File: src/rtl/imm_prefix_extender.sv
// Immediate generator: widens an instruction immediate to the datapath width and
// splices a pending PREFIX payload onto the next retiring instruction's immediate.
//
// state (r_pfx_pending) | meaning
// ----------------------+-------------------------------------------------
// 0                     | no prefix held; immediates are plain extensions
// 1                     | pfx_reg valid; applied to next retiring instr
module imm_prefix_extender #(
    parameter int IMM_W  = 4,
    parameter int DATA_W = 16,
    parameter int PFX_W  = 12,
    parameter int SHIFT  = 1
) (
    input  logic              clk,
    input  logic              rst,
    input  logic              instr_valid,
    input  logic              pfx_load,
    input  logic [PFX_W-1:0]  pfx_data,
    input  logic [IMM_W-1:0]  imm_in,
    input  logic [1:0]        imm_mode,
    input  logic              flush,
    output logic [DATA_W-1:0] imm_out,
    output logic              pfx_pending,
    output logic              pfx_dbl
);

    generate
        if (PFX_W != DATA_W - IMM_W) begin : g_bad_pfx_w
            $fatal(1, "imm_prefix_extender: PFX_W must equal DATA_W-IMM_W");
        end
        if (SHIFT < 0 || SHIFT >= DATA_W) begin : g_bad_shift
            $fatal(1, "imm_prefix_extender: SHIFT out of range");
        end
    endgenerate

    localparam logic [1:0] MODE_SEXT  = 2'b00;
    localparam logic [1:0] MODE_ZEXT  = 2'b01;
    localparam logic [1:0] MODE_BRANCH = 2'b10;
    localparam logic [1:0] MODE_UPPER = 2'b11;

    logic [PFX_W-1:0]  r_pfx_reg;
    logic              r_pfx_pending;
    logic              r_pfx_dbl;

    logic [PFX_W-1:0]  w_pfx_reg_nxt;
    logic              w_pfx_pending_nxt;
    logic              w_pfx_dbl_nxt;

    logic              w_use_pfx;
    logic              w_pfx_fire;
    logic              w_consume;
    logic [DATA_W-1:0] w_sext;
    logic [DATA_W-1:0] w_zext;
    logic [DATA_W-1:0] w_upper;
    logic [DATA_W-1:0] w_spliced;
    logic [DATA_W-1:0] w_base;

    // State register
    always_ff @(posedge clk) begin
        if (rst) begin
            r_pfx_reg     <= '0;
            r_pfx_pending <= 1'b0;
            r_pfx_dbl     <= 1'b0;
        end else begin
            r_pfx_reg     <= w_pfx_reg_nxt;
            r_pfx_pending <= w_pfx_pending_nxt;
            r_pfx_dbl     <= w_pfx_dbl_nxt;
        end
    end

    assign w_pfx_fire = instr_valid & pfx_load;
    assign w_consume  = instr_valid & ~pfx_load;

    // Next state; flush wins over a coincident PREFIX, a stall holds the prefix
    always_comb begin
        w_pfx_reg_nxt     = r_pfx_reg;
        w_pfx_pending_nxt = r_pfx_pending;
        w_pfx_dbl_nxt     = 1'b0;
        if (flush) begin
            w_pfx_pending_nxt = 1'b0;
        end else if (w_pfx_fire) begin
            w_pfx_reg_nxt     = pfx_data;
            w_pfx_pending_nxt = 1'b1;
            w_pfx_dbl_nxt     = r_pfx_pending;
        end else if (w_consume) begin
            w_pfx_pending_nxt = 1'b0;
        end
    end

    // Output logic; the prefix is masked during reset so it never leaks into that cycle
    assign w_use_pfx = r_pfx_pending & ~rst;
    assign w_sext    = {{PFX_W{imm_in[IMM_W-1]}}, imm_in};
    assign w_zext    = {{PFX_W{1'b0}}, imm_in};
    assign w_upper   = {imm_in, {PFX_W{1'b0}}};
    assign w_spliced = {r_pfx_reg, imm_in};

    always_comb begin
        w_base = w_sext;
        if (w_use_pfx) begin
            w_base = w_spliced;
        end else begin
            case (imm_mode)
                MODE_SEXT:   w_base = w_sext;
                MODE_ZEXT:   w_base = w_zext;
                MODE_BRANCH: w_base = w_sext;
                MODE_UPPER:  w_base = w_upper;
                default:     w_base = w_sext;
            endcase
        end
        imm_out = (imm_mode == MODE_BRANCH) ? (w_base << SHIFT) : w_base;
    end

    assign pfx_pending = r_pfx_pending;
    assign pfx_dbl     = r_pfx_dbl;

endmodule

File: config.mk
export PLATFORM = ihp-sg13g2
export DESIGN_NAME = imm_prefix_extender
export DESIGN_NICKNAME = d
export VERILOG_FILES = /design/src/rtl/imm_prefix_extender.sv
export SDC_FILE = /design/constraint.sdc
export NUM_CORES = 1
export LEC_CHECK = 0
export BUFFER_PORTS_ARGS = -buffer_cell sg13g2_buf_1
export CAP_MARGIN = 10
export CORE_AREA = 18 18 81 84
export CTS_CLUSTER_DIAMETER = 60
export DETAILED_ROUTE_END_ITERATION = 10
export DIE_AREA = 0 0 99 102
export HOLD_SLACK_MARGIN = 0.15
export PLACE_DENSITY = 0.77
export SLEW_MARGIN = 5
export SYNTH_ARGS = -nofsm -noshare
export SYNTH_HDL_FRONTEND = slang
export SYNTH_SLANG_ARGS = --single-unit
File: constraint.sdc
create_clock -name clk -period 1.3 [get_ports clk]
set_clock_uncertainty 0.15 [all_clocks]
set_input_delay 0.065 -clock clk [delete_from_list [all_inputs] [get_ports clk]]
set_output_delay 0.065 -clock clk [all_outputs]
set_load 0.02 [all_outputs]
Word level (Yosys, flattened, before mapping)
Cells that the tools add are included.

word-level totals
  register bits after elaboration = 14
  latch bits = 0
  RAM bits = 0
  ROM bits = 0
  word-level logic and storage cells = 24
  memories kept = 0

cells by class
  add/subtract/negate cells = 0
  multiply operators = 0
  divide/modulo/power cells = 0
  order comparisons = 0
  eq/ne operators = 3
  shift-type cells = 0
  muxes and demuxes = 5
  bitwise gates (word level) = 7
  reductions and logical operators = 6

operators by type and width
  cell                  number
  $pmux W16 S3          1
  $mux W16              2
  $eq A2 B2 Y1 const B  2
  $not A1 Y1            4
  $reduce_or A2 Y1      2
  $and A1 B1 Y1         3
  $reduce_or A3 Y1      1
  $eq A2 B1 Y1 const B  1
  $logic_not A2 Y1      1
  $mux W1               2
  $reduce_and A2 Y1     1
  $reduce_bool A2 Y1    1

Depth between registers and ports, before layout
Gate-level depths: netlist of the first run.

  depth after elaboration = 5
  depth in mapped cells = 6
  mapped depth without buffers = 4

Worst setup path after synthesis of the first run
No wires, ideal clock.

  path kind = reg2out
  start = register r_pfx_pending, in the netlist pfx_pending
  end = output imm_out[14]
  arrival time = 0.761 ns
  data required time = 1.085 ns
  slack = 0.324 ns
  cell stages (with the launch flop) = 5
  buffers on the path = 1
  path through = dfrbpq_1 -> nand2b_1 -> buf_2 -> nand4_1 -> nand3_1

on the way
  cells in the longest elaborated chain, start to end = 3

RTL lines
  what                    RTL line  text
  start, declared         42        logic r_pfx_pending;
  start signal, assigned  66        r_pfx_pending <= w_pfx_pending_nxt;
  $and A1 B1 Y1           91        assign w_use_pfx = r_pfx_pending & ~rst;
  $mux W16                99        if (w_use_pfx) begin
  $mux W16                110       imm_out = (imm_mode == MODE_BRANCH) ? (w_base << SHIFT) : w_base;
  end, declared           22        output logic [DATA_W-1:0] imm_out,

Every way passes these cells.

Worst setup path in the final report of the first run
Same ends and word-level chain as after synthesis.

==> out/metrics.yaml, run 1 <==
grt_use_metal3_pct: 8.81
peakVddDrop_mv: 6.19
grt_max_degree: 9
layout_common_cells: "53 x buf_1, 28 x nand2_1, 25 x dlygate4sd3_1, 23 x a21oi_1, 14 x tiehi"
largest_reg_flops: 12
core_area_sq_um: 4010
drv_cap: 0
tritoncts: "built"
max_slew_margin_pct: 92.5
rsz0062_at_grt: "false"
cts.sinks: 14
worstReg2RegStart: "pfx_pending"
tightestPinTransition_ns: 0.188
nets: 239
ys_seq_area_share_pct: 40.6
power.density_nw_per_um2: 355
leakage_nw: 103
cts_inserted_buffers: 3
clock.fmax_mhz: 822
antenna_left: 0
io_pins: 41
fanout_violations: 0
hold_class: "reg -> reg"
gr-usage-metal2_pct: 17.9
fin_tns_setup_ns: 0
vias_per_cell: 5.35
hold_violations: 0
min_period_over_period_pct: 93.6
clockBufferDepth: 2
firstDrtPassIters: 4
crit_path_cell_trace: "nor2b_2 > nand3_1 > a21o_1 > nand3_1 > buf_1"
wirelength_um: 4540
die_w_um: 99
gp_congestion: 0.472
die_h_um: 102
critPathMaxStageDelay_ns: 0.23
fin_crit_ns: 1.22
drive_gt1_share_pct: 7.48
reg2reg_depth: 4
synthCells: 122
antenna_found_initial: 0
cp_slowest_cell: "dfrbpq_2"
pre_cts_slack_ns: 0.155
post-route-drc-count: 0
grt_pass1_wl_um: 7220
hold_start: "r_pfx_reg[11]"
startpoint_type: "flop"
final_max_slew_viol_count: 0
worst-path-max-fanout: 7
outcome: "finished, final reports clean"
critical_path_class: "reg -> out"
arrival_ns: 1.00
busiest_layer: "Metal2"
globalRouteTotalUtil_pct: 6.49
setup_viol: 0
timing.reg2reg.setup_slack_ns: 0.09
final_common_cell: "buf_1"
reg2reg_to: "pfx_dbl"
n_antenna_cell: 0
worst_slack_ns: 0.0834
ys_types: 22
cp_common_cell: "nand3_1"
rows: 17
dieArea_sq_um: 10100
hold_end: "r_pfx_reg[11]"
drt_iter0_markers: 96
h-tree-depth: 1
holdPathStages: 2
clock_latency_ns: 0.18
cp-startpoint: "pfx_pending"
clkTransAtPathRegs_ns: 0.08
start_util_pct: 42.1
grt_overflow: 0
synth-seq-cells: 14
area_delta_synth_final_pct: 51.6
numPortBuffers: 40
worst-endpoint-required_ns: 1.09
via_count: 1145
end_kind: "output pin"
metal4_usage_pct: 0.235
cts_root_buffer: "buf_2"
wire_per_inst_um: 21.2
yosys_warnings: 1
hpwl_um: 3220
synth_area_per_cell_sq_um: 13.8
grt_pass1_vias: 1144
synth_area_sq_um: 1690
tap_cells: 0
==> worst max path at each step <==
stage / endpoint / slack (ns) / cells past startpoint
after floorplan: imm_out[14] / 0.32 / 4
after global placement: imm_out[11] / 0.19 / 7
after detailed placement: imm_out[11] / 0.15 / 5
after CTS: imm_out[11] / 0.004 / 5
after global routing: imm_out[2] / 0.007 / 6
final: imm_out[14] / 0.08 / 5
==> per-layer routing <==
| layer | up-vias | routed length, um |
|---|---|---|
| Metal5 | - | 0 |
| Metal4 | 0 | 169 |
| Metal3 | 39 | 1790 |
| Metal2 | 512 | 2580 |
| Metal1 | 594 | - |
==> kinds of logic after synthesis <==
group                  Yosys count  share of synthesized area [%]
other                            1                          0.430
AND/OR/NAND/NOR                 54                           26.3
buffers and inverters           10                           7.30
AO/OA/AOI/OAI                   41                           23.0
multiplexers                     2                           2.36
flip-flops                      14                           40.6
==> through the flow <==
step	hold slack [ns]	instances	power [mW]	util, %	instance area (sq um)
5_1_grt	0.198	214	0.942	63.8	2560
6_report	0.171	214	0.910	63.8	2560
3_3_place_gp	0.0812	178	0.736	50.9	2040
2_1_floorplan	-0.0323	135	0.696	-	1780
3_5_place_dp	0.0833	178	0.740	50.9	2040
4_1_cts	0.170	207	0.901	62.0	2490
==> critical path: cells and delay by family, from the launching register on <==
kind / cells / cell delay [ns]
buffers and inverters: 1 / 0.13
AND/OR/NAND/NOR: 3 / 0.33
flip-flops: 1 / 0.23
AO/OA/AOI/OAI: 1 / 0.14
==> cell type report <==
cell class / instances / area, sq um
Inverter: 4 / 21.8
Multi-Input combinational cell: 97 / 887
Tie cell: 14 / 102
Timing Repair Buffer: 82 / 835
Sequential cell: 14 / 688
Clock buffer: 3 / 27.2
Fill cell: 232 / 1450
==> what timing repair did <==
item	4_1_cts	5_1_grt
pin swaps	1	0
setup buffers	1	6
setup endpoints to repair	10	20
hold buffers	25	1
resized for setup	1	6
hold endpoints to repair	13	1
==> cell usage after synthesis <==
library cell / n / area [sq um]
a21o_1: 2 / 25.4
a21oi_1: 23 / 209
a22oi_1: 5 / 54.2
and2_1: 10 / 90.7
buf_1: 2 / 14.5
buf_16: 1 / 45.4
buf_2: 2 / 18.1
buf_8: 1 / 23.6
dfrbpq_1: 14 / 686
inv_1: 4 / 21.8
mux2_2: 2 / 39.9
nand2_1: 29 / 210
nand2_2: 1 / 10.9
nand2b_1: 2 / 18.1
nand3_1: 4 / 36.3
nand4_1: 1 / 10.9
nor2_1: 2 / 14.5
nor2b_1: 1 / 9.07
nor2b_2: 2 / 25.4
o21ai_1: 11 / 99.8
or2_1: 2 / 18.1
tiehi: 1 / 7.26
==> power breakdown <==
part,switching (mW),internal (mW)
combinational,0.0921,0.0859
clock,0.0879,0.0467
sequential,0.00594,0.591
total,0.186,0.724
Note: power is estimated with default switching activity, not from simulation.
==> run 2: changes to the inputs <==
- PLACE_DENSITY: 0.77 -> 0.72
- clock period: 1.3 -> 1.1 ns (I/O delays scaled with it)
==> out/metrics.yaml, run 2 (same netlist as run 1, synthesis figures left out) <==
largest_reg_flops: 12  # unchanged
wl_metal4_um: 157  # -7.1%
fill_cells: 208  # -10%
worstReg2RegStart: "r_pfx_reg[9]"
stdcell_count: 218  # +1.9%
worst_slack_ns: -0.0524  # -0.136 ns
clock.fmax_mhz: 868
outcome: "finished, violations left"
io_pins: 41  # unchanged
min_period_over_period_pct: 105
antenna_left: 0  # unchanged
power.total_mw: 1.10  # +21%
core_area_sq_um: 4010  # unchanged
n_antenna_cell: 0  # unchanged
setup_viol: 6  # +6
clockBufferDepth: 2  # unchanged
rows: 17  # unchanged
hpwl_um: 3260  # +1.2%
final_max_slew_viol_count: 0  # unchanged
worst-path-max-fanout: 4  # -3
cp-startpoint: "pfx_pending"
violations: "negative setup slack"
grt_overflow: 0  # unchanged
grt_max_degree: 9  # unchanged
wl_metal2_um: 2630  # +1.7%
startpoint_type: "flop"
tightestPinTransition_ns: 0.194  # +0.00548 ns
antenna_found_initial: 0  # unchanged
leakage_nw: 98.7  # -3.9%
peakVddDrop_mv: 7.59  # +23%
whs_ns: 0.105  # -0.0662 ns
fin_tns_setup_ns: -0.195  # -0.195 ns
die_h_um: 102  # unchanged
cts_root_buffer: "buf_2"
die_w_um: 99  # unchanged
grt_pass1_vias: 1130  # -1.2%
globalRouteTotalUtil_pct: 6.24  # -0.25 points
drive_gt1_share_pct: 18.8  # +11 points
critical_path_class: "reg -> out"
h-tree-depth: 1  # unchanged
dieArea_sq_um: 10100  # unchanged
layout_common_cells: "38 x buf_1, 27 x nand2_1, 25 x dlygate4sd3_1, 19 x a21oi_1, 19 x buf_2"
end_kind: "output pin"
numPortBuffers: 40  # unchanged
clkTransAtPathRegs_ns: 0.08  # about the same
pre_cts_slack_ns: 0.0405  # -0.114 ns
cp_common_cell: "buf_2"
cp_slowest_cell: "dfrbpq_2"
place_area_sq_um: 2070  # +1.7%
via_count: 1127  # -1.6%
grt_pass1_wl_um: 7040  # -2.5%
hold_start: "flush"
gp_congestion: 0.475  # +0.64%
cts_inserted_buffers: 3  # unchanged
power.density_nw_per_um2: 400  # +13%
drv_cap: 0  # unchanged
design_area_sq_um: 2760  # +7.7%
wl_metal3_um: 1710  # -4.4%
tritoncts: "built"
firstDrtPassIters: 5  # +1
dp.cells: 182  # +2.2%
cp.buffers_inverters: 2  # +1
rsz0062_at_grt: "true"
area_delta_synth_final_pct: 63.3
worst-endpoint-required_ns: 0.89  # -0.20 ns
wirelength_um: 4500  # -0.97%
drt_iter0_markers: 59  # -39%
vias_per_cell: 5.17  # -3.4%
arrival_ns: 0.95  # -0.05 ns
tap_cells: 0  # unchanged
start_util_pct: 42.1  # unchanged
fanout_violations: 0  # unchanged
fin_crit_ns: 1.15
max_slew_margin_pct: 92.3  # -0.22 points
post-route-drc-count: 0  # unchanged
hold_class: "in -> reg"
final_common_cell: "buf_1"
wire_per_inst_um: 20.6  # -2.8%
cp_top_family: "buffers and inverters"
hold_violations: 0  # unchanged
fin_util_pct: 68.8  # +4.9 points
critPathMaxStageDelay_ns: 0.22  # about the same
nets: 243  # +1.7%
cts.sinks: 14  # unchanged
crit_path_cell_trace: "nor2b_2 > buf_2 > a21oi_2 > a22oi_1 > buf_2"
clock_latency_ns: 0.17  # about the same
run 2: changes by cell type in the layout (fill, tap and decap cells not counted), moves of 4 or more:
cell / previous run / this run
buf_1: 53 / 38
buf_2: 6 / 19
buf_8: 0 / 5
a21oi_1: 23 / 19
a21oi_2: 0 / 4
run 2: cell type report:
type	count	area, sq um	share of cell area [%]
timing repair buffer	86	1010	36.5
multi-input combinational	97	913	33.1
sequential	14	688	24.9
tie	14	102	3.68
clock buffer	3	27.2	0.987
inverter	4	21.8	0.789
run 2: where the power goes:
part | total [mW] | switching (mW) | internal, mW
Sequential | 0.706 | 0.00729 | 0.698
Combinational | 0.242 | 0.114 | 0.128
Clock | 0.157 | 0.101 | 0.0552
run 2: worst register-to-register path, stage by stage, from the launching register on:
cell	delay, ns
dfrbpq_1	0.23
nand2_1	0.06
a21oi_1	0.08
dlygate4sd3_1	0.38
run 2: layer usage:
metal | vias to the layer above | global-route usage [%] | share of wire [%]
Metal1 | 603 | - | -
Metal2 | 495 | 17.8 | 58
Metal3 | 29 | 8.06 | 38
Metal4 | 0 | 0.141 | 3.5
Metal5 | - | 0 | 0
run 2: final timing paths:
path / to / slack, ns / cells after the start
worst max-delay path: imm_out[13] / -0.05 / 5
worst min register to register: r_pfx_reg[11] / 0.17 / 2
worst max register to register: r_pfx_reg[9] / 0.09 / 3
worst min-delay path: r_pfx_reg[6] / 0.10 / 5
run 2: repair_timing:
item,CTS,global route
hold buffers,25,1
resized for setup,27,13
endpoints found under the setup margin,16,26
pin swaps,17,5
setup buffers,10,1
hold endpoints to repair,14,4
==> run 3: changes to the inputs <==
- SKIP_LAST_GASP: unset -> 1
==> out/metrics.yaml, run 3 (same netlist as run 1, synthesis figures left out) <==
post-route-drc-count: 0  # unchanged
startpoint_type: "flop"
start_util_pct: 42.1  # unchanged
final_max_slew_viol_count: 0  # unchanged
cts.sinks: 14  # unchanged
layout_common_cells: "38 x buf_1, 27 x nand2_1, 25 x dlygate4sd3_1, 19 x a21oi_1, 19 x buf_2"
clock_latency_ns: 0.17  # about the same
fanout_violations: 0  # unchanged
cts_inserted_buffers: 3  # unchanged
grt_pass1_wl_um: 7090  # +0.72%
fin_crit_ns: 1.15  # -0.00146 ns
place_area_sq_um: 2070  # unchanged
wl_metal2_um: 2630  # +0.27%
wl_metal3_um: 1700  # -0.82%
tap_cells: 0  # unchanged
min_period_over_period_pct: 105  # -0.13 points
design_area_sq_um: 2740  # -0.79%
hold_violations: 0  # unchanged
critical_path_class: "reg -> out"
outcome: "finished, violations left"
via_count: 1122  # -0.44%
cp_slowest_cell: "dfrbpq_2"
drt_iter0_markers: 66  # +12%
h-tree-depth: 1  # unchanged
peakVddDrop_mv: 7.59  # about the same
largest_reg_flops: 12  # unchanged
grt_pass1_vias: 1133  # +0.27%
clock.fmax_mhz: 869  # +0.13%
dieArea_sq_um: 10100  # unchanged
multi_input_area_sq_um: 913  # unchanged
n_antenna_cell: 0  # unchanged
end_kind: "output pin"
tightestPinTransition_ns: 0.194  # +0.000143 ns
dp.cells: 182  # unchanged
io_pins: 41  # unchanged
rows: 17  # unchanged
grt_overflow: 0  # unchanged
drive_gt1_share_pct: 18.8  # unchanged
hpwl_um: 3260  # unchanged
hold_class: "in -> reg"
stdcell_count: 218  # unchanged
firstDrtPassIters: 4  # -1
nets: 243  # unchanged
vias_per_cell: 5.15  # -0.44%
violations: "negative setup slack"
wire_per_inst_um: 20.7  # +0.33%
antenna_left: 0  # unchanged
gp_congestion: 0.475  # unchanged
globalRouteTotalUtil_pct: 6.29  # +0.052 points
max_slew_margin_pct: 92.3  # about the same
wl_metal4_um: 180  # +15%
die_h_um: 102  # unchanged
drv_cap: 0  # unchanged
power.density_nw_per_um2: 403  # +0.66%
fill_cells: 209  # +0.48%
rsz0062_at_grt: "true"
regArea_sq_um: 688  # unchanged
worst-path-max-fanout: 4  # unchanged
setup_viol: 7  # +1
cp_common_cell: "buf_2"
die_w_um: 99  # unchanged
cp_top_family: "buffers and inverters"
grt_max_degree: 9  # unchanged
worst_slack_ns: -0.0510  # +0.00146 ns
leakage_nw: 100  # +1.4%
cts_root_buffer: "buf_2"
final_common_cell: "buf_1"
tritoncts: "built"
antenna_found_initial: 0  # unchanged
clockBufferDepth: 2  # unchanged
cp.buffers_inverters: 2  # unchanged
clkTransAtPathRegs_ns: 0.08  # about the same
wirelength_um: 4510  # +0.33%
worst-endpoint-required_ns: 0.89  # about the same
area_delta_synth_final_pct: 62.0
arrival_ns: 0.95  # about the same
critPathMaxStageDelay_ns: 0.22  # about the same
numPortBuffers: 40  # unchanged
core_area_sq_um: 4010  # unchanged
crit_path_cell_trace: "nor2b_2 > buf_2 > a21oi_2 > a22oi_1 > buf_2"
run 3: changes by cell type in the layout (fill, tap and decap cells not counted):
cell / delta
buf_16: -1
buf_8: +1
run 3: layout make-up:
type | instances | share of cell area, %
repair buffers | 86 | 36.0
tie cells | 14 | 3.71
clock buffers | 3 | 0.995
flip-flops and latches | 14 | 25.1
inverters | 4 | 0.796
multi-input cells | 97 | 33.4
run 3: worst register-to-register path, stage by stage (launching register included):
cell	delay (ns)
dfrbpq_1	0.23
nand2_1	0.06
a21oi_1	0.08
dlygate4sd3_1	0.38
run 3: timing repair:
action | in CTS | in global routing
setup buffers | 10 | 1
resized for setup | 26 | 12
endpoints found under the setup margin | 16 | 26
pin swaps | 16 | 5
hold endpoints to repair | 14 | 4
hold buffers | 25 | 1
run 3: layer usage:
layer	GRT usage (%)	up-vias	share of wire, %
Metal1	-	603	-
Metal3	8.10	32	38
Metal2	18.0	487	58
Metal4	0.141	0	4.0
Metal5	0	-	0
run 3: final timing paths:
path	cells past startpoint	end	slack, ns	from
max	5	imm_out[13]	-0.05	pfx_pending
min	5	r_pfx_reg[6]	0.10	flush
max reg2reg	3	r_pfx_reg[9]	0.09	r_pfx_reg[9]
min reg2reg	2	r_pfx_reg[11]	0.17	r_pfx_reg[11]
run 3: metrics by stage:
step	utilization (%)	TNS (ns)	power, mW	hold slack, ns	setup WS, ns
floorplan	-	0	0.822	-0.0423	0.134
global placement	51.7	0	0.873	0.0718	0.103
detailed placement	51.7	0	0.877	0.0761	0.0405
CTS	66.8	-0.651	1.09	0.146	-0.0636
global route	68.2	-1.11	1.14	0.148	-0.120
finish	68.2	-0.163	1.10	0.105	-0.0510
run 3: power breakdown:
part           total (mW)  switching, mW  internal [mW]
combinational       0.241          0.113          0.127
sequential          0.706        0.00729          0.698
clock               0.157          0.101         0.0552
total                1.10          0.222          0.881
